==> src/rtl/storage_pkg.sv <==
// storage_pkg: shared types for the storage request scheduler.
// Holds the slot count, FSM state encoding, reject codes, request op encoding,
// the queued request record {op, loc}, and a one-hot check on a 7-bit location.
package storage_pkg;

    localparam int NSLOT = 7;

    typedef enum logic [2:0] {
        S_IDLE,
        S_CHECK,
        S_WAIT_START,
        S_RUN,
        S_DONE,
        S_FAULT
    } state_e;

    typedef enum logic [1:0] {
        REJ_NONE  = 2'd0,
        REJ_LOC   = 2'd1,
        REJ_OCC   = 2'd2,
        REJ_EMPTY = 2'd3
    } rej_e;

    localparam logic OP_SAVE  = 1'b0;
    localparam logic OP_FETCH = 1'b1;

    typedef struct packed {
        logic             op;
        logic [NSLOT-1:0] loc;
    } req_t;

    // True when exactly one bit of the location is set.
    function automatic logic onehot7(input logic [NSLOT-1:0] v);
        return (v != '0) && ((v & (v - 7'd1)) == '0);
    endfunction

endpackage

==> src/rtl/sched_req_fifo.sv <==
// sched_req_fifo: request queue feeding the scheduler FSM.
// Ports:
//   clk, rst_n   clock, asynchronous active-low reset
//   push_i       write data_i this cycle
//   pop_i        consume the head this cycle (ignored when empty)
//   data_i       entry to write
//   data_o       current head entry
//   count_o      entries held
//   full_o       count_o == DEPTH
//   empty_o      count_o == 0
// A push into a full queue is accepted when a pop happens in the same cycle.
module sched_req_fifo #(
    parameter  int DEPTH = 4,
    parameter  int W     = 8,
    localparam int AW    = $clog2(DEPTH)
) (
    input  logic          clk,
    input  logic          rst_n,
    input  logic          push_i,
    input  logic          pop_i,
    input  logic [W-1:0]  data_i,
    output logic [W-1:0]  data_o,
    output logic [AW:0]   count_o,
    output logic          full_o,
    output logic          empty_o
);

    localparam logic [AW:0] CNT_FULL = (AW+1)'(DEPTH);

    logic [W-1:0]  mem_q [DEPTH];
    logic [AW-1:0] wr_q, rd_q;
    logic [AW:0]   cnt_q;
    logic          do_push, do_pop;

    assign do_pop  = pop_i && (cnt_q != '0);
    assign do_push = push_i && ((cnt_q != CNT_FULL) || do_pop);

    always_ff @(posedge clk)
        if (do_push) mem_q[wr_q] <= data_i;

    always_ff @(posedge clk or negedge rst_n)
        if (!rst_n) begin
            wr_q  <= '0;
            rd_q  <= '0;
            cnt_q <= '0;
        end else begin
            if (do_push) wr_q <= wr_q + AW'(1);
            if (do_pop) rd_q <= rd_q + AW'(1);
            cnt_q <= cnt_q + (AW+1)'(do_push) - (AW+1)'(do_pop);
        end

    assign data_o  = mem_q[rd_q];
    assign count_o = cnt_q;
    assign full_o  = cnt_q == CNT_FULL;
    assign empty_o = cnt_q == '0;

endmodule

==> src/rtl/storage_request_scheduler.sv <==
// storage_request_scheduler: queues save/fetch key requests and issues them one
// at a time to the motion sequencer, rejecting invalid ones and latching a fault
// when the sequencer handshake stalls.
// Ports:
//   clk, rst_n          24 MHz clock, asynchronous active-low reset
//   save_req_i          1-cycle store request pulse
//   fetch_req_i         1-cycle retrieve request pulse
//   location_i          one-hot target slot, sampled with the request
//   occupy_en_i         sequencer busy
//   accomplish_en_i     sequencer done pulse
//   clear_fault_i       leave FAULT
//   cmd_save_en_o       store command level
//   cmd_fetch_en_o      fetch command level
//   cmd_location_o      slot of the active command, 0 when idle
//   done_pulse_o        1 cycle after a completed command
//   reject_pulse_o      1 cycle when a popped request is refused
//   reject_code_o       last reject reason, held
//   drop_pulse_o        1 cycle when a request was lost
//   occupancy_o         bit i = slot i holds an item
//   queue_count_o       requests waiting
//   fault_o             handshake timeout latched
module storage_request_scheduler
    import storage_pkg::*;
#(
    parameter int          FIFO_DEPTH = 4,
    parameter int unsigned START_TMO  = 24_000,
    parameter int unsigned RUN_TMO    = 480_000_000
) (
    input  logic                         clk,
    input  logic                         rst_n,
    input  logic                         save_req_i,
    input  logic                         fetch_req_i,
    input  logic [NSLOT-1:0]             location_i,
    input  logic                         occupy_en_i,
    input  logic                         accomplish_en_i,
    input  logic                         clear_fault_i,
    output logic                         cmd_save_en_o,
    output logic                         cmd_fetch_en_o,
    output logic [NSLOT-1:0]             cmd_location_o,
    output logic                         done_pulse_o,
    output logic                         reject_pulse_o,
    output logic [1:0]                   reject_code_o,
    output logic                         drop_pulse_o,
    output logic [NSLOT-1:0]             occupancy_o,
    output logic [$clog2(FIFO_DEPTH):0]  queue_count_o,
    output logic                         fault_o
);

    // Last cycle index the timer may reach in a state before timing out.
    localparam logic [31:0] START_LIM = START_TMO - 1;
    localparam logic [31:0] RUN_LIM   = RUN_TMO - 1;

    state_e           state_q, state_d;
    req_t             cmd_q, cmd_d;
    logic [NSLOT-1:0] occ_q, occ_d;
    logic [31:0]      tmr_q, tmr_d;
    logic             rej_pulse_q, rej_pulse_d;
    logic [1:0]       rej_code_q, rej_code_d;
    logic             drop_q, drop_d;
    rej_e             rej_c;
    req_t             push_req, head;
    logic             push, pop, full, empty, cmd_active;

    // Simultaneous save and fetch keep the save; the fetch is counted as a drop.
    assign push     = save_req_i | fetch_req_i;
    assign push_req = '{op: save_req_i ? OP_SAVE : OP_FETCH, loc: location_i};
    assign pop      = (state_q == S_IDLE) && !empty;
    assign drop_d   = (save_req_i & fetch_req_i) | (push & full & ~pop);

    sched_req_fifo #(
        .DEPTH (FIFO_DEPTH),
        .W     ($bits(req_t))
    ) u_fifo (
        .clk     (clk),
        .rst_n   (rst_n),
        .push_i  (push),
        .pop_i   (pop),
        .data_i  (push_req),
        .data_o  (head),
        .count_o (queue_count_o),
        .full_o  (full),
        .empty_o (empty)
    );

    // Occupancy is judged when the request reaches CHECK, not when it was queued.
    assign rej_c = !onehot7(cmd_q.loc)                                   ? REJ_LOC   :
                   (cmd_q.op == OP_SAVE) && ((occ_q & cmd_q.loc) != '0)  ? REJ_OCC   :
                   (cmd_q.op == OP_FETCH) && ((occ_q & cmd_q.loc) == '0) ? REJ_EMPTY :
                                                                          REJ_NONE;

    always_comb begin
        state_d     = state_q;
        cmd_d       = cmd_q;
        occ_d       = occ_q;
        rej_pulse_d = 1'b0;
        rej_code_d  = rej_code_q;
        case (state_q)
            S_IDLE: begin
                if (!empty) begin
                    cmd_d   = head;
                    state_d = S_CHECK;
                end
            end
            S_CHECK: begin
                if (rej_c != REJ_NONE) begin
                    rej_pulse_d = 1'b1;
                    rej_code_d  = rej_c;
                    state_d     = S_IDLE;
                end else begin
                    state_d = S_WAIT_START;
                end
            end
            S_WAIT_START: begin
                if (occupy_en_i) state_d = S_RUN;
                else if (tmr_q >= START_LIM) state_d = S_FAULT;
            end
            S_RUN: begin
                if (accomplish_en_i) begin
                    occ_d   = (cmd_q.op == OP_SAVE) ? (occ_q | cmd_q.loc) : (occ_q & ~cmd_q.loc);
                    state_d = S_DONE;
                end else if (tmr_q >= RUN_LIM) begin
                    state_d = S_FAULT;
                end
            end
            S_DONE:  state_d = S_IDLE;
            S_FAULT: if (clear_fault_i) state_d = S_IDLE;
            default: state_d = S_IDLE;
        endcase
        // Timer restarts on every state change and only runs while waiting on the sequencer.
        tmr_d = (state_d != state_q) ? '0 :
                ((state_q == S_WAIT_START) || (state_q == S_RUN)) ? tmr_q + 32'd1 : '0;
    end

    always_ff @(posedge clk or negedge rst_n)
        if (!rst_n) begin
            state_q     <= S_IDLE;
            cmd_q       <= '0;
            occ_q       <= '0;
            tmr_q       <= '0;
            rej_pulse_q <= 1'b0;
            rej_code_q  <= 2'd0;
            drop_q      <= 1'b0;
        end else begin
            state_q     <= state_d;
            cmd_q       <= cmd_d;
            occ_q       <= occ_d;
            tmr_q       <= tmr_d;
            rej_pulse_q <= rej_pulse_d;
            rej_code_q  <= rej_code_d;
            drop_q      <= drop_d;
        end

    // Command outputs decode straight from the state so reset clears them at once.
    assign cmd_active     = (state_q == S_WAIT_START) || (state_q == S_RUN);
    assign cmd_save_en_o  = cmd_active && (cmd_q.op == OP_SAVE);
    assign cmd_fetch_en_o = cmd_active && (cmd_q.op == OP_FETCH);
    assign cmd_location_o = cmd_active ? cmd_q.loc : '0;
    assign done_pulse_o   = state_q == S_DONE;
    assign fault_o        = state_q == S_FAULT;
    assign reject_pulse_o = rej_pulse_q;
    assign reject_code_o  = rej_code_q;
    assign drop_pulse_o   = drop_q;
    assign occupancy_o    = occ_q;

endmodule

==> config.mk <==
export PLATFORM = ihp-sg13g2
export DESIGN_NAME = storage_request_scheduler
export DESIGN_NICKNAME = d
export VERILOG_FILES = /design/src/rtl/storage_pkg.sv /design/src/rtl/sched_req_fifo.sv /design/src/rtl/storage_request_scheduler.sv
export SDC_FILE = /design/constraint.sdc
export NUM_CORES = 1
export LEC_CHECK = 0
export ABC_AREA = 1
export BUFFER_PORTS_ARGS = -buffer_cell sg13g2_buf_2
export CORE_ASPECT_RATIO = 0.6
export CORE_MARGIN = 30
export CORE_UTILIZATION = 53
export DETAILED_ROUTE_END_ITERATION = 10
export MAX_ROUTING_LAYER = Metal4
export PLACE_DENSITY = 0.87
export SYNTH_ARGS = -nofsm -noshare
export SYNTH_HDL_FRONTEND = slang
export SYNTH_HIERARCHICAL = 1
export SYNTH_SLANG_ARGS = --single-unit
==> constraint.sdc <==
create_clock -name clk -period 1.7 [get_ports clk]
set_clock_uncertainty 0.15 [all_clocks]
set_input_delay 0.34 -clock clk [delete_from_list [all_inputs] [get_ports clk]]
set_output_delay 0.34 -clock clk [all_outputs]
set_load 0.05 [all_outputs]
# Word-level counts from Yosys, hierarchy flattened
# Memory sizes are Yosys's and may differ from the RTL's. A register that Yosys moved wholly into a read port is not among the register bits.
# Cells that the tools add are included.
op_classes:
  add_sub_neg: 6
  order_cmp: 2
  eq_ne: 8
  mux: 20
  bitwise: 13
  reduce_logical: 23
ops:
  columns: ["op", "count"]
  rows:
  - ["$mux 32", 2]
  - ["$add 32x1->32 const B", 1]
  - ["$ge 32x15->1 const B", 1]
  - ["$ge 32x29->1 const B", 1]
  - ["$and 7x7->7", 3]
  - ["$mux 3", 6]
  - ["$pmux 3 s5", 1]
  - ["$logic_not 7->1", 2]
  - ["$mux 7", 2]
  - ["$reduce_bool 7->1", 2]
  - ["$eq 3x3->1 const B", 3]
  - ["$logic_and 1x1->1", 8]
  - ["$mux 2", 4]
  - ["$not 7->7", 1]
  - ["$or 7x7->7", 1]
  - ["$sub 7x1->7 const B", 1]
  - ["$eq 3x2->1 const B", 2]
  - ["$logic_not 3->1", 2]
  - ["$reduce_and 2->1", 3]
  - ["$mux 1", 5]
  - ["$add 2x1->2 const B", 2]
  - ["$add 3x1->3", 1]
  - ["$and 1x1->1", 3]
  - ["$eq 3x1->1 const B", 1]
  - ["9 further kinds", 14]
totals:
  regBits: 53
  ramBits: 32
  in_bits: 14
  wordCells: 82
  mem_count: 1
mem_list:
  columns: ["name", "words", "word_bits", "read_ports", "rd_clocked_by_memory_dff", "wr", "line_no", "text"]
  rows:
  - ["u_fifo.mem_q", 4, 8, 1, 1, 1, "sched_req_fifo.sv:30", "logic [W-1:0] mem_q [DEPTH];"]

# Longest topological paths before layout
# Gate-level depths: netlist (run 1).
logic_depth:
  word_depth: 11
  mapped_depth: 17
  ltp_nobuf: 15

# By module
# The synthesis (run 1) kept the hierarchy.
by_module_without_submodules:
  columns: ["module", "instances", "cells_each", "area_each_um2", "seq_area_each_um2"]
  rows:
  - ["storage_request_scheduler", 1, 313, 4690.2, 2498.4]
  - ["sched_req_fifo", 1, 203, 3369.0, 1910.6]

# Worst setup path before layout (run 1)
# OpenSTA, ideal clock, no wires.
synth_timing:
  kind: "register to register"
  from: "register u_fifo.cnt_q[1], in the netlist u_fifo/count_o[1]"
  to: "memory u_fifo.mem_q[1][7]"
  arrival_ns: 1.733
  required_ns: 1.423
  slack_ns: -0.310
  path_stages_with_launch: 13
  cell_sequence: "dfrbpq_1 -> nor2_2 -> nand2_1 -> inv_1 -> nor4_1 -> buf_1 -> inv_1 -> nand3_1 -> nand2_2 -> nor2_2 -> nand2_2 -> buf_8 -> o21ai_1"
synth_between:
  elab_chain_cells: 8
synth_lines:
  columns: ["item", "line_no", "text"]
  rows:
  - ["from (decl)", "sched_req_fifo.sv:32", "logic [AW:0] cnt_q;"]
  - ["from (signal assigned)", "sched_req_fifo.sv:49", "cnt_q <= cnt_q + (AW+1)'(do_push) - (AW+1)'(do_pop);"]
  - ["$logic_not 3->1", "sched_req_fifo.sv:55", "assign empty_o = cnt_q == '0;"]
  - ["named net empty", "storage_request_scheduler.sv:62", "logic push, pop, full, empty, cmd_active;"]
  - ["$logic_not 1->1", null, null]
  - ["$logic_and 1x1->1", "storage_request_scheduler.sv:67", "assign pop = (state_q == S_IDLE) && !empty;"]
  - ["named net pop", "storage_request_scheduler.sv:62", null]
  - ["$logic_and 1x1->1", "sched_req_fifo.sv:35", "assign do_pop = pop_i && (cnt_q != '0);"]
  - ["$logic_or 1x1->1", "sched_req_fifo.sv:36", "assign do_push = push_i && ((cnt_q != CNT_FULL) || do_pop);"]
  - ["$logic_and 1x1->1", "sched_req_fifo.sv:36", null]
  - ["$mux 1", "sched_req_fifo.sv:39", "if (do_push) mem_q[wr_q] <= data_i;"]
  - ["$mux 1 (implied by the code)", "sched_req_fifo.sv:39", null]
  - ["to (decl)", "sched_req_fifo.sv:30", null]
# The timed path passes the listed nets, and every way through them passes these cells.

# Worst setup path after layout (run 1)
layout_timing:
  from: "register tmr_q[0]"
  to: "register tmr_q[15]"
layout_between:
  elab_chain_cells: 6
layout_lines:
  columns: ["item", "line_no", "text"]
  rows:
  - ["from (decl)", "storage_request_scheduler.sv:56", "logic [31:0] tmr_q, tmr_d;"]
  - ["from (signal assigned)", "storage_request_scheduler.sv:147", "tmr_q <= tmr_d;"]
  - ["$ge 32x29->1 or $ge 32x15->1 (tied branches)", "storage_request_scheduler.sv:121, storage_request_scheduler.sv:115", null]
  - ["$mux 3 (on tied branches)", "storage_request_scheduler.sv:121, storage_request_scheduler.sv:115", null]
  - ["$mux 3 (on tied branches)", "storage_request_scheduler.sv:118, storage_request_scheduler.sv:114", null]
  - ["$pmux 3 s5", "storage_request_scheduler.sv:97", "case (state_q)"]
  - ["$ne 3x3->1", "storage_request_scheduler.sv:130", "tmr_d = (state_d != state_q) ? '0 :"]
  - ["$mux 32 (*)", "storage_request_scheduler.sv:130", null]
  - ["named net tmr_d[15]", "storage_request_scheduler.sv:56", null]
# Mark *: on every way through the listed nets, which the timed path passes. The rest lies on a longest branch.
# A chain may end at the register's enable or synchronous reset.

==> impl_metrics.xml, run 1 <==
<?xml version="1.0" encoding="UTF-8"?>
<metrics>
  <group name="run_status">
    <metric name="status" unit="">finished with violations</metric>
    <metric name="failed_checks" unit="">fanout limit, setup timing</metric>
  </group>
  <group name="worst_setup_path">
    <metric name="slowest_delay" unit="ps">210</metric>
    <metric name="worstSetupEndpointType" unit="">register</metric>
    <metric name="cp_cell_sequence" unit="">buf_8 &gt; nand3_1 &gt; nor3_2 &gt; buf_2 &gt; nand2_1 &gt; inv_2 &gt; nor2_2 &gt; o21ai_1 &gt; nand4_1 &gt; nand4_1 &gt; buf_1 &gt; nor2b_1 &gt; a21oi_1 &gt; nand2b_2 &gt; buf_8 &gt; buf_16 &gt; nor3_2</metric>
    <metric name="critical_path_class" unit="">register to register</metric>
    <metric name="timing.critical_path.from_type" unit="">register</metric>
    <metric name="worst-endpoint-required" unit="ps">1730</metric>
    <metric name="worst_ep_arrival_time" unit="ps">2460</metric>
    <metric name="worst_path_max_delay_cell" unit="">dfrbpq_2</metric>
    <metric name="timing.critical_path.fanout_max" unit="">8</metric>
  </group>
  <group name="clock_network">
    <metric name="tritoncts.num_buffers" unit="">17</metric>
    <metric name="cts_root_buffer" unit="">buf_8</metric>
    <metric name="cts_max_level" unit="">4</metric>
    <metric name="cts.path.max_buffers" unit="">2</metric>
    <metric name="clock_sink_count" unit="">90</metric>
    <metric name="insertion_delay" unit="ps">310</metric>
    <metric name="tritoncts" unit="">built</metric>
    <metric name="cts_hold_buf" unit="">0</metric>
    <metric name="path_clk_slew" unit="ps">30</metric>
  </group>
  <group name="yosys">
    <metric name="syn-mean-instance-area" unit="sq um">15.62</metric>
    <metric name="yosys_warnings" unit="">4</metric>
    <metric name="ys_types" unit="">31</metric>
    <metric name="netlist_area" unit="sq um">8060</metric>
    <metric name="ys_ff_latch" unit="">90</metric>
    <metric name="synth_cells" unit="">516</metric>
    <metric name="synth_largest_area_cell" unit="">dfrbpq_1</metric>
    <metric name="synth_top_flop_cell" unit="">dfrbpq_1</metric>
    <metric name="ys_top_cells_by_count" unit="">nand2_1 (109), dfrbpq_1 (90), inv_1 (60)</metric>
    <metric name="post_synth_main_area_contributors" unit="">dfrbpq_1 (55%), nand2_1 (9.8%), o21ai_1 (5.9%)</metric>
    <metric name="synth_seq_area_share" unit="%">54.71</metric>
    <metric name="synth.most_common_cell" unit="">nand2_1</metric>
    <metric name="post-synth-top-area-fraction" unit="%">54.71</metric>
  </group>
  <group name="power">
    <metric name="power_report.internal_total" unit="uW">6597</metric>
    <metric name="pwr-share-comb" unit="%">34.5</metric>
    <metric name="p_total" unit="uW">9982</metric>
    <metric name="max_vdd_drop" unit="V">0.01871</metric>
    <metric name="power.switching_fraction" unit="%">33.91</metric>
    <metric name="static-leakage-power" unit="uW">0.3343</metric>
    <metric name="power.net_switching" unit="uW">3385</metric>
    <metric name="p_seq_share" unit="%">42.8</metric>
    <metric name="pwr-share-clk" unit="%">22.7</metric>
    <metric name="powerDensity" unit="nW/um^2">863.8</metric>
  </group>
  <group name="floorplan">
    <metric name="fp.dieH" unit="microns">155.5</metric>
    <metric name="fp.coreArea" unit="sq um">15010</metric>
    <metric name="fp-row-count" unit="">25</metric>
    <metric name="io_pins" unit="">39</metric>
    <metric name="die_area" unit="sq um">34090</metric>
    <metric name="start_util" unit="%">53.68</metric>
    <metric name="dieWidth" unit="microns">219.2</metric>
    <metric name="taps" unit="">0</metric>
  </group>
  <group name="sta">
    <metric name="finalHoldViolCount" unit="">0</metric>
    <metric name="worst_pin_slew" unit="ps">367.5</metric>
    <metric name="setup_viol" unit="">55</metric>
    <metric name="final_min_period_over_clock_period" unit="%">143.3</metric>
    <metric name="final.setup.worst_slack" unit="ps">-736.8</metric>
    <metric name="timing_max_transition_violations_final" unit="">0</metric>
    <metric name="hold-worst-slack" unit="ps">103.9</metric>
    <metric name="grt_setup_unrepaired" unit="">yes</metric>
    <metric name="relSlewSlack" unit="%">85.34</metric>
    <metric name="post-route-min-period" unit="ps">2437</metric>
    <metric name="setup-tns-final" unit="ps">-22420</metric>
    <metric name="pins_over_their_fanout_limit" unit="">1</metric>
    <metric name="timing.fmax" unit="MHz">410.4</metric>
  </group>
  <group name="route">
    <metric name="first_iter_violations" unit="">1023</metric>
    <metric name="wl_metal4" unit="microns">7134</metric>
    <metric name="postRouteWirelength" unit="microns">30120</metric>
    <metric name="route.detailed.vias_per_inst" unit="">7.197</metric>
    <metric name="firstDrtPassIters" unit="">5</metric>
    <metric name="antenna_violating_nets_remaining" unit="">0</metric>
    <metric name="routed-via-count" unit="">5880</metric>
    <metric name="detail_route.drc_violations" unit="">0</metric>
    <metric name="metal3_wirelength" unit="microns">11180</metric>
    <metric name="drt-wirelength-per-cell" unit="microns">36.87</metric>
    <metric name="drt-metal2-wl" unit="microns">11810</metric>
  </group>
  <group name="global_routing">
    <metric name="globalRouteTotalUtil" unit="%">13.01</metric>
    <metric name="grt_pass1_vias" unit="">4958</metric>
    <metric name="grt_first_pass_wirelength" unit="microns">36090</metric>
    <metric name="grt_start_max_net_pins" unit="">17</metric>
    <metric name="grt_antenna_before_repair" unit="">0</metric>
    <metric name="gr-total-overflow" unit="">0</metric>
  </group>
  <group name="placed_design">
    <metric name="place_inst" unit="">648</metric>
    <metric name="io_buffer_count" unit="">38</metric>
    <metric name="placedInstanceArea" unit="sq um">9072</metric>
    <metric name="dp_hpwl" unit="microns">12400</metric>
    <metric name="routability_congestion" unit="">0.6276</metric>
  </group>
  <group name="finish">
    <metric name="num_antenna_cells" unit="">0</metric>
    <metric name="synthToLayoutAreaGrowth" unit="%">43.38</metric>
    <metric name="share_of_cells_above_drive_strength_1" unit="%">22.28</metric>
    <metric name="multiInputGateArea" unit="sq um">3422</metric>
    <metric name="postLayoutCellArea" unit="sq um">11560</metric>
    <metric name="non_filler_cells_in_the_finished_layout" unit="">817</metric>
    <metric name="filler_cell_count" unit="">487</metric>
    <metric name="seqCellArea" unit="sq um">4422</metric>
    <metric name="final_nets" unit="">818</metric>
  </group>
  <group name="job">
    <metric name="timing.max_cap.violations" unit="">0</metric>
  </group>
  <group name="hold_path">
    <metric name="min-delay-path-class" unit="">input port to register</metric>
  </group>
</metrics>
-- per-stage QoR --
| stage | setup WS, ps | util (%) |
|---|---|---|
| 6_report | -736.8 | 76.97 |
| 3_5_place_dp | -232.0 | 60.42 |
| 5_1_grt | -765.3 | 76.97 |
| 4_1_cts | -269.5 | 72.59 |
| 2_1_floorplan | -108.7 | - |
| 3_3_place_gp | -133.4 | 60.42 |
-- cell type report --
type	instances	share of cell area [%]
repair buffers	254	19.70
clock buffers	26	7.050
clock inverters	6	0.2826
multi-input cells	348	29.61
flip-flops and latches	90	38.26
inverters	61	3.077
tie cells	32	2.010
-- cell usage in the layout, fill, tap and decap left out, types with 2 or more instances in the layout --
master / n
o21ai_1: 52
nand3_1: 17
mux2_1: 2
dfrbpq_2: 7
nor2b_2: 3
nor2b_1: 6
tiehi: 32
nand2_1: 101
inv_2: 13
or2_1: 2
nor3_1: 9
nand2b_1: 4
buf_2: 50
nor4_1: 3
buf_4: 6
dfrbpq_1: 83
buf_8: 10
inv_1: 54
a221oi_1: 3
a21oi_1: 22
nand2_2: 12
buf_1: 194
nor2_1: 23
buf_16: 20
a21oi_2: 4
nor3_2: 34
nor2_2: 20
nand4_1: 8
a22oi_1: 8
xnor2_1: 10
-- path summary, 6_finish.rpt --
| kind | from | to | slack, ps | cells past startpoint |
|---|---|---|---|---|
| setup / recovery | tmr_q[0] | tmr_q[15] | -740 | 17 |
| hold / removal | fetch_req_i | drop_pulse_o | 100 | 3 |
| setup reg to reg | tmr_q[0] | tmr_q[15] | -740 | 17 |
| hold reg to reg | u_fifo/mem_q[0][0] | u_fifo/mem_q[0][0] | 140 | 2 |
| max in group asynchronous | rst_n | tmr_q[7] | 810 | 3 |
| min in group asynchronous | rst_n | occupancy_o[4] | 140 | 1 |
-- what timing repair did --
item	4_1_cts	5_1_grt
setup buffers	120	57
resized for setup	49	67
setup endpoints to repair	35	73
pin swaps	18	32
-- logic make-up after synthesis --
group,after synthesis,synth area share (%)
other,1,0.09005
and+or+nand+nor,246,25.62
DFF,90,54.71
muxes,2,0.4503
AOI/OAI and AO/OA,89,10.46
buffers and inverters,77,6.686
xor gates and xnor gates,11,1.981
-- power groups by stage --
stage	registers (uW)	clock network [uW]	logic [uW]
after floorplan	4340	0	1610
after global placement	4170	0	2250
after detailed placement	4200	0	2370
after CTS	4180	2190	2620
after global routing	4290	2330	3600
final	4280	2270	3440
-- routing by layer --
metal	vias to the layer above	share of wire (%)	track usage, %
Metal2	2637	39	23.37
Metal3	917	37	12.61
Metal4	0	24	3.192
Metal5	-	0	-
Metal1	2326	-	-
-- state kept, by name (all words and copies together), names as in the netlist --
name / count
cmd_q: 8
drop_pulse_o: 1
occupancy_o: 7
reject_code_o: 2
reject_pulse_o: 1
state_q: 3
tmr_q: 29
u_fifo/count_o: 3
u_fifo/mem_q: 32
u_fifo/rd_q: 2
u_fifo/wr_q: 2
-- critical path: cells and delay by family (launching register included) --
kind,cells,cell delay [ps]
AO/OA/AOI/OAI,2,250
buffers and inverters,6,570
flip-flops,1,210
AND/OR/NAND/NOR,9,1130
(Power assumes the default switching activity.)
==> inputs of run 2 (changes only) <==
- CORE_UTILIZATION: 53 -> 54
- CTS_BUF_LIST: default -> sg13g2_buf_4 sg13g2_buf_8
- PLACE_DENSITY: 0.87 -> 0.88
==> run 2 against run 1 <==
- the run still ends with fanout limit, setup timing unresolved
- non-clock buffer count fell by 24
- die area shrank 1.2%
- via count fell by 12%
- critical path depth increased by 1
- hold slack improved by 34 ps
- wire length decreased by 22%
- power down 13%
- register-to-register slack improved by 90 ps
- sequential share of layout area increased by 2.1 points
- critical endpoint is now tmr_q[14]
- largest cell class unchanged
==> impl_metrics.xml, run 2 (synthesis gave the netlist of run 1 again) <==
<?xml version="1.0" encoding="UTF-8"?>
<metrics>
  <group name="run_status">
    <metric name="status" unit="">finished with violations</metric>
    <metric name="failed_checks" unit="">fanout limit, setup timing</metric>
  </group>
  <group name="clock_network">
    <metric name="cts_max_level" unit="">4</metric>
    <metric name="insertion_delay" unit="ps">240</metric>
    <metric name="path_clk_slew" unit="ps">30</metric>
    <metric name="cts.path.max_buffers" unit="">2</metric>
    <metric name="tritoncts.num_buffers" unit="">17</metric>
    <metric name="tritoncts" unit="">built</metric>
    <metric name="clock_sink_count" unit="">90</metric>
    <metric name="cts_root_buffer" unit="">buf_8</metric>
  </group>
  <group name="route">
    <metric name="antenna_violating_nets_remaining" unit="">0</metric>
    <metric name="first_iter_violations" unit="">711</metric>
    <metric name="postRouteWirelength" unit="microns">23510</metric>
    <metric name="firstDrtPassIters" unit="">5</metric>
    <metric name="routed-via-count" unit="">5174</metric>
    <metric name="drt-wirelength-per-cell" unit="microns">29.64</metric>
    <metric name="detail_route.drc_violations" unit="">0</metric>
    <metric name="route.detailed.vias_per_inst" unit="">6.525</metric>
  </group>
  <group name="worst_setup_path">
    <metric name="cp_cell_sequence" unit="">buf_1 &gt; buf_2 &gt; nand3_1 &gt; nor3_2 &gt; nand4_1 &gt; nor3_2 &gt; buf_1 &gt; buf_1 &gt; buf_1 &gt; buf_1 &gt; buf_1 &gt; buf_1 &gt; buf_1 &gt; buf_2 &gt; nand2_2 &gt; inv_2 &gt; a21oi_2 &gt; nor3_2</metric>
    <metric name="crit_path_frequent_cell" unit="">buf_1</metric>
    <metric name="slowest_delay" unit="ps">240</metric>
    <metric name="worst_path_max_delay_cell" unit="">nor3_2</metric>
    <metric name="worstSetupEndpointType" unit="">register</metric>
    <metric name="worst_ep_arrival_time" unit="ps">2300</metric>
    <metric name="timing.critical_path.from_type" unit="">register</metric>
    <metric name="timing.critical_path.fanout_max" unit="">3</metric>
    <metric name="worst-endpoint-required" unit="ps">1650</metric>
    <metric name="rrSetupSlack" unit="ps">-650</metric>
    <metric name="critical_path_class" unit="">register to register</metric>
  </group>
  <group name="placed_design">
    <metric name="routability_congestion" unit="">0.6042</metric>
    <metric name="io_buffer_count" unit="">38</metric>
    <metric name="dp_hpwl" unit="microns">12250</metric>
  </group>
  <group name="sta">
    <metric name="timing.fmax" unit="MHz">425.5</metric>
    <metric name="final_min_period_over_clock_period" unit="%">138.3</metric>
    <metric name="timing_max_transition_violations_final" unit="">0</metric>
    <metric name="relSlewSlack" unit="%">87.72</metric>
    <metric name="finalHoldViolCount" unit="">0</metric>
    <metric name="grt_setup_unrepaired" unit="">yes</metric>
    <metric name="setup_viol" unit="">33</metric>
    <metric name="setup-tns-final" unit="ps">-18920</metric>
    <metric name="worst_pin_slew" unit="ps">307.9</metric>
    <metric name="post-route-min-period" unit="ps">2350</metric>
    <metric name="final.setup.worst_slack" unit="ps">-650.3</metric>
    <metric name="hold-worst-slack" unit="ps">137.9</metric>
    <metric name="pins_over_their_fanout_limit" unit="">1</metric>
  </group>
  <group name="floorplan">
    <metric name="die_area" unit="sq um">33670</metric>
    <metric name="fp.coreArea" unit="sq um">14280</metric>
    <metric name="io_pins" unit="">39</metric>
    <metric name="dieWidth" unit="microns">217.7</metric>
    <metric name="fp.dieH" unit="microns">154.6</metric>
    <metric name="taps" unit="">0</metric>
    <metric name="fp-row-count" unit="">24</metric>
    <metric name="start_util" unit="%">56.43</metric>
  </group>
  <group name="global_routing">
    <metric name="grt_start_max_net_pins" unit="">17</metric>
    <metric name="grt_pass1_vias" unit="">4815</metric>
    <metric name="globalRouteTotalUtil" unit="%">11.82</metric>
    <metric name="grt_first_pass_wirelength" unit="microns">33060</metric>
    <metric name="grt_antenna_before_repair" unit="">0</metric>
    <metric name="gr-total-overflow" unit="">0</metric>
  </group>
  <group name="power">
    <metric name="powerDensity" unit="nW/um^2">796.0</metric>
    <metric name="max_vdd_drop" unit="V">0.01796</metric>
    <metric name="static-leakage-power" unit="uW">0.2940</metric>
  </group>
  <group name="finish">
    <metric name="register_with_the_most_flip_flops" unit="">u_fifo/mem_q</metric>
    <metric name="final_cell_mix" unit="">buf_1 (161), nand2_1 (105), dfrbpq_1 (81)</metric>
    <metric name="most_common_library_cell_in_the_layout_ignoring_fill_and_taps" unit="">buf_1</metric>
    <metric name="num_antenna_cells" unit="">0</metric>
    <metric name="synthToLayoutAreaGrowth" unit="%">35.88</metric>
    <metric name="top_regs" unit="">u_fifo/mem_q (32), tmr_q (29), cmd_q (8)</metric>
    <metric name="largest_register_ffs" unit="">32</metric>
    <metric name="final_nets" unit="">794</metric>
    <metric name="share_of_cells_above_drive_strength_1" unit="%">20.93</metric>
  </group>
  <group name="hold_path">
    <metric name="min-delay-path-class" unit="">register to register</metric>
  </group>
  <group name="job">
    <metric name="timing.max_cap.violations" unit="">0</metric>
  </group>
</metrics>
==> run 2: routing by layer <==
metal   vias to the layer above  global-route usage [%]  wire (microns)
Metal2                     2380                   20.45           10540
Metal5                        -                       -               0
Metal3                      515                   12.10            9259
Metal4                        0                   2.819            3710
Metal1                     2279                       -               -
==> run 2: path summary, 6_finish.rpt <==
kind                                     start             end  cells past startpoint
max in group asynchronous                rst_n        cmd_q[7]                      3
worst max-delay path                  tmr_q[0]       tmr_q[14]                     18
worst min register to register  u_fifo/wr_q[0]  u_fifo/wr_q[0]                      1
worst min-delay path            u_fifo/wr_q[0]  u_fifo/wr_q[0]                      1
min in group asynchronous                rst_n        tmr_q[8]                      1
worst max register to register        tmr_q[0]       tmr_q[14]                     18
==> run 2: layout make-up <==
type / count / area (sq um)
Sequential cell: 90 / 4425
Multi-Input combinational cell: 348 / 3371
Fill cell: 561 / 3331
Timing Repair Buffer: 230 / 2092
Clock buffer: 17 / 401.0
Inverter: 61 / 348.4
Tie cell: 32 / 232.2
Clock inverter: 15 / 81.65
==> run 2: repair_timing <==
action | 4_1_cts | 5_1_grt
pin swaps | 11 | 27
resized for setup | 48 | 46
setup buffers | 123 | 29
hold buffers | 0 | 0
endpoints found under the setup margin | 30 | 77
==> run 2: stage by stage <==
step	total power, uW	setup slack (ps)	utilization, %	cell area, sq um	std cells
4_1_cts	8107	-240.6	74.30	10610	781
6_report	8717	-650.3	76.68	10950	793
3_3_place_gp	6413	-150.4	62.94	8990	640
2_1_floorplan	5949	-108.7	-	8390	547
5_1_grt	9028	-688.3	76.68	10950	793
3_5_place_dp	6521	-256.9	62.94	8990	640
==> run 2: where the power goes <==
group	internal (uW)	switching, uW
clock	756	593
sequential	3870	366
combinational	1220	1920
total	5840	2880
==> run 2: worst max-delay path, delay by kind of cell, from the launching register on <==
| family | cells | cell delay [ps] |
|---|---|---|
| compound gates | 1 | 70 |
| buf+inv | 11 | 870 |
| flops | 1 | 200 |
| simple gates | 6 | 940 |
==> inputs of run 3 (changes only) <==
- BUFFER_PORTS_ARGS: -buffer_cell sg13g2_buf_2 -> default
- CORE_UTILIZATION: 54 -> 57
- DONT_BUFFER_PORTS: default -> 1
==> run 3 against run 2 <==
- critical path depth down 3
- count of clock-buffer cells in the layout unchanged
- hold slack worse by 81 ps
- the run still ends with fanout limit, setup timing unresolved
- utilization down 3.5 points
- via count down 4.2%
- sequential power about the same
- maximum frequency up 8.5%
- flip-flop and latch count unchanged
- cell area down 7.2%
- die area down 3.5%
- combinational power down 8.3%
- power down 2.7%
==> impl_metrics.xml, run 3 (synthesis gave the netlist of run 1 again) <==
<?xml version="1.0" encoding="UTF-8"?>
<metrics>
  <group name="route">
    <metric name="routed-via-count" unit="">4958</metric>
    <metric name="drt-metal2-wl" unit="microns">9908</metric>
    <metric name="detail_route.drc_violations" unit="">0</metric>
    <metric name="first_iter_violations" unit="">575</metric>
    <metric name="antenna_violating_nets_remaining" unit="">0</metric>
    <metric name="route.detailed.vias_per_inst" unit="">6.954</metric>
    <metric name="drt-wirelength-per-cell" unit="microns">32.01</metric>
    <metric name="postRouteWirelength" unit="microns">22830</metric>
    <metric name="wl_metal4" unit="microns">3670</metric>
    <metric name="firstDrtPassIters" unit="">5</metric>
    <metric name="metal3_wirelength" unit="microns">9246</metric>
  </group>
  <group name="placed_design">
    <metric name="routability_congestion" unit="">0.6180</metric>
    <metric name="io_buffer_count" unit="">0</metric>
    <metric name="preCtsSetupSlack" unit="ps">-296.1</metric>
    <metric name="dp_hpwl" unit="microns">12570</metric>
  </group>
  <group name="worst_setup_path">
    <metric name="worst_path_max_delay_cell" unit="">dfrbpq_2</metric>
    <metric name="rr_endpoint" unit="">tmr_q[27]</metric>
    <metric name="worstSetupEndpointType" unit="">register</metric>
    <metric name="crit_path_frequent_cell" unit="">nor3_2</metric>
    <metric name="worst-r2r-cell-count" unit="">15</metric>
    <metric name="critPathBufInv" unit="">3</metric>
    <metric name="worst-endpoint-required" unit="ps">1650</metric>
    <metric name="slowest_delay" unit="ps">200</metric>
    <metric name="timing.critical_path.from_type" unit="">register</metric>
    <metric name="path_delay_family" unit="">simple AND/OR/NAND/NOR gates</metric>
    <metric name="critical_path_class" unit="">register to register</metric>
    <metric name="cp_cell_sequence" unit="">nand2_2 &gt; nor3_2 &gt; nand4_1 &gt; buf_2 &gt; nor3_2 &gt; nand4_1 &gt; nor3_2 &gt; nand3_1 &gt; nor3_2 &gt; nand3_1 &gt; buf_4 &gt; buf_8 &gt; nor3_2 &gt; nand3_1 &gt; a21oi_1</metric>
    <metric name="rrSetupSlack" unit="ps">-470</metric>
    <metric name="timing.critical_path.fanout_max" unit="">3</metric>
    <metric name="launch_point_of_the_worst_reg_to_reg_path" unit="">tmr_q[0]</metric>
    <metric name="worst_ep_arrival_time" unit="ps">2110</metric>
    <metric name="cp_num_cells" unit="">15</metric>
  </group>
  <group name="sta">
    <metric name="timing_max_transition_violations_final" unit="">0</metric>
    <metric name="setup_viol" unit="">33</metric>
    <metric name="final.setup.worst_slack" unit="ps">-465.4</metric>
    <metric name="post-route-min-period" unit="ps">2165</metric>
    <metric name="grt_setup_unrepaired" unit="">yes</metric>
    <metric name="relSlewSlack" unit="%">87.84</metric>
    <metric name="timing.fmax" unit="MHz">461.8</metric>
    <metric name="setup-tns-final" unit="ps">-11950</metric>
    <metric name="pins_over_their_fanout_limit" unit="">1</metric>
    <metric name="finalHoldViolCount" unit="">0</metric>
    <metric name="worst_pin_slew" unit="ps">305.0</metric>
    <metric name="hold-worst-slack" unit="ps">57.23</metric>
    <metric name="final_min_period_over_clock_period" unit="%">127.4</metric>
  </group>
  <group name="power">
    <metric name="max_vdd_drop" unit="V">0.01218</metric>
    <metric name="static-leakage-power" unit="uW">0.3152</metric>
    <metric name="powerDensity" unit="nW/um^2">834.6</metric>
    <metric name="p_total" unit="uW">8482</metric>
  </group>
  <group name="finish">
    <metric name="share_of_cells_above_drive_strength_1" unit="%">16.97</metric>
    <metric name="final_nets" unit="">714</metric>
    <metric name="final_cell_mix" unit="">buf_1 (114), nand2_1 (104), dfrbpq_1 (84)</metric>
    <metric name="most_common_library_cell_in_the_layout_ignoring_fill_and_taps" unit="">buf_1</metric>
    <metric name="num_antenna_cells" unit="">0</metric>
    <metric name="synthToLayoutAreaGrowth" unit="%">26.09</metric>
    <metric name="top_regs" unit="">u_fifo/mem_q (32), tmr_q (29), cmd_q (8)</metric>
    <metric name="register_with_the_most_flip_flops" unit="">u_fifo/mem_q</metric>
    <metric name="largest_register_ffs" unit="">32</metric>
  </group>
  <group name="global_routing">
    <metric name="gr-total-overflow" unit="">0</metric>
    <metric name="grt_pass1_vias" unit="">4472</metric>
    <metric name="grt_start_max_net_pins" unit="">59</metric>
    <metric name="globalRouteTotalUtil" unit="%">11.01</metric>
    <metric name="grt_util_metal2" unit="%">19.29</metric>
    <metric name="grt_first_pass_wirelength" unit="microns">30290</metric>
    <metric name="grt_antenna_before_repair" unit="">0</metric>
    <metric name="globalRoutemetal4Util" unit="%">1.193</metric>
    <metric name="globalRoute.busiestLayer" unit="">Metal2</metric>
    <metric name="global_route.usage.metal3" unit="%">12.24</metric>
  </group>
  <group name="clock_network">
    <metric name="cts_root_buffer" unit="">buf_8</metric>
    <metric name="clock_sink_count" unit="">90</metric>
    <metric name="cts_max_level" unit="">4</metric>
    <metric name="tritoncts.num_buffers" unit="">17</metric>
    <metric name="cts.path.max_buffers" unit="">2</metric>
    <metric name="insertion_delay" unit="ps">240</metric>
    <metric name="tritoncts" unit="">built</metric>
    <metric name="path_clk_slew" unit="ps">40</metric>
  </group>
  <group name="floorplan">
    <metric name="taps" unit="">0</metric>
    <metric name="fp.coreArea" unit="sq um">13890</metric>
    <metric name="dieWidth" unit="microns">213.5</metric>
    <metric name="die_area" unit="sq um">32480</metric>
    <metric name="fp.dieH" unit="microns">152.1</metric>
    <metric name="start_util" unit="%">58.02</metric>
    <metric name="io_pins" unit="">39</metric>
    <metric name="fp-row-count" unit="">24</metric>
  </group>
  <group name="run_status">
    <metric name="failed_checks" unit="">fanout limit, setup timing</metric>
    <metric name="status" unit="">finished with violations</metric>
  </group>
  <group name="job">
    <metric name="timing.max_cap.violations" unit="">0</metric>
  </group>
  <group name="hold_path">
    <metric name="min-delay-path-class" unit="">input port to asynchronous set/reset pin</metric>
  </group>
</metrics>
[run 3: per-stage QoR]
| stage | util (%) | area, sq um | std cells |
|---|---|---|---|
| after floorplan | - | 8390 | 547 |
| after global placement | 63.51 | 8822 | 619 |
| after detailed placement | 63.51 | 8822 | 619 |
| after CTS | 70.44 | 9785 | 695 |
| after global routing | 73.16 | 10160 | 713 |
| final | 73.16 | 10160 | 713 |
[run 3: timing repair]
action / 4_1_cts / 5_1_grt
setup buffers: 45 / 26
pin swaps: 12 / 20
gates resized for setup: 26 / 46
setup endpoints to repair: 30 / 72
hold endpoints to repair: 0 / 0
hold buffers: 0 / 0
[run 3: layer usage]
metal	vias to the layer above	part of all wire, %
Metal5	-	0
Metal1	2120	-
Metal4	0	16
Metal3	549	41
Metal2	2289	43
[run 3: worst max-delay path by stage]
stage	start	to	slack [ps]
3_3_place_gp	tmr_q[2]	tmr_q[26]	-60
2_1_floorplan	tmr_q[1]	tmr_q[28]	-110
4_1_cts	tmr_q[0]	tmr_q[28]	-250
5_1_grt	tmr_q[0]	tmr_q[27]	-530
3_5_place_dp	tmr_q[2]	tmr_q[25]	-300
6_report	tmr_q[0]	tmr_q[27]	-470
[run 3: area by class of cell]
type                       count  area, sq um
inverter                      61        341.1
clock buffer                  17        401.0
timing repair buffer         150         1341
multi-input combinational    348         3346
tie                           32        232.2
sequential                    90         4420
clock inverter                15        81.65
fill                         522         3729
[run 3: power breakdown]
part,internal (uW),switching (uW)
clock network,756,596
registers,3860,387
logic,1030,1850
total,5650,2840
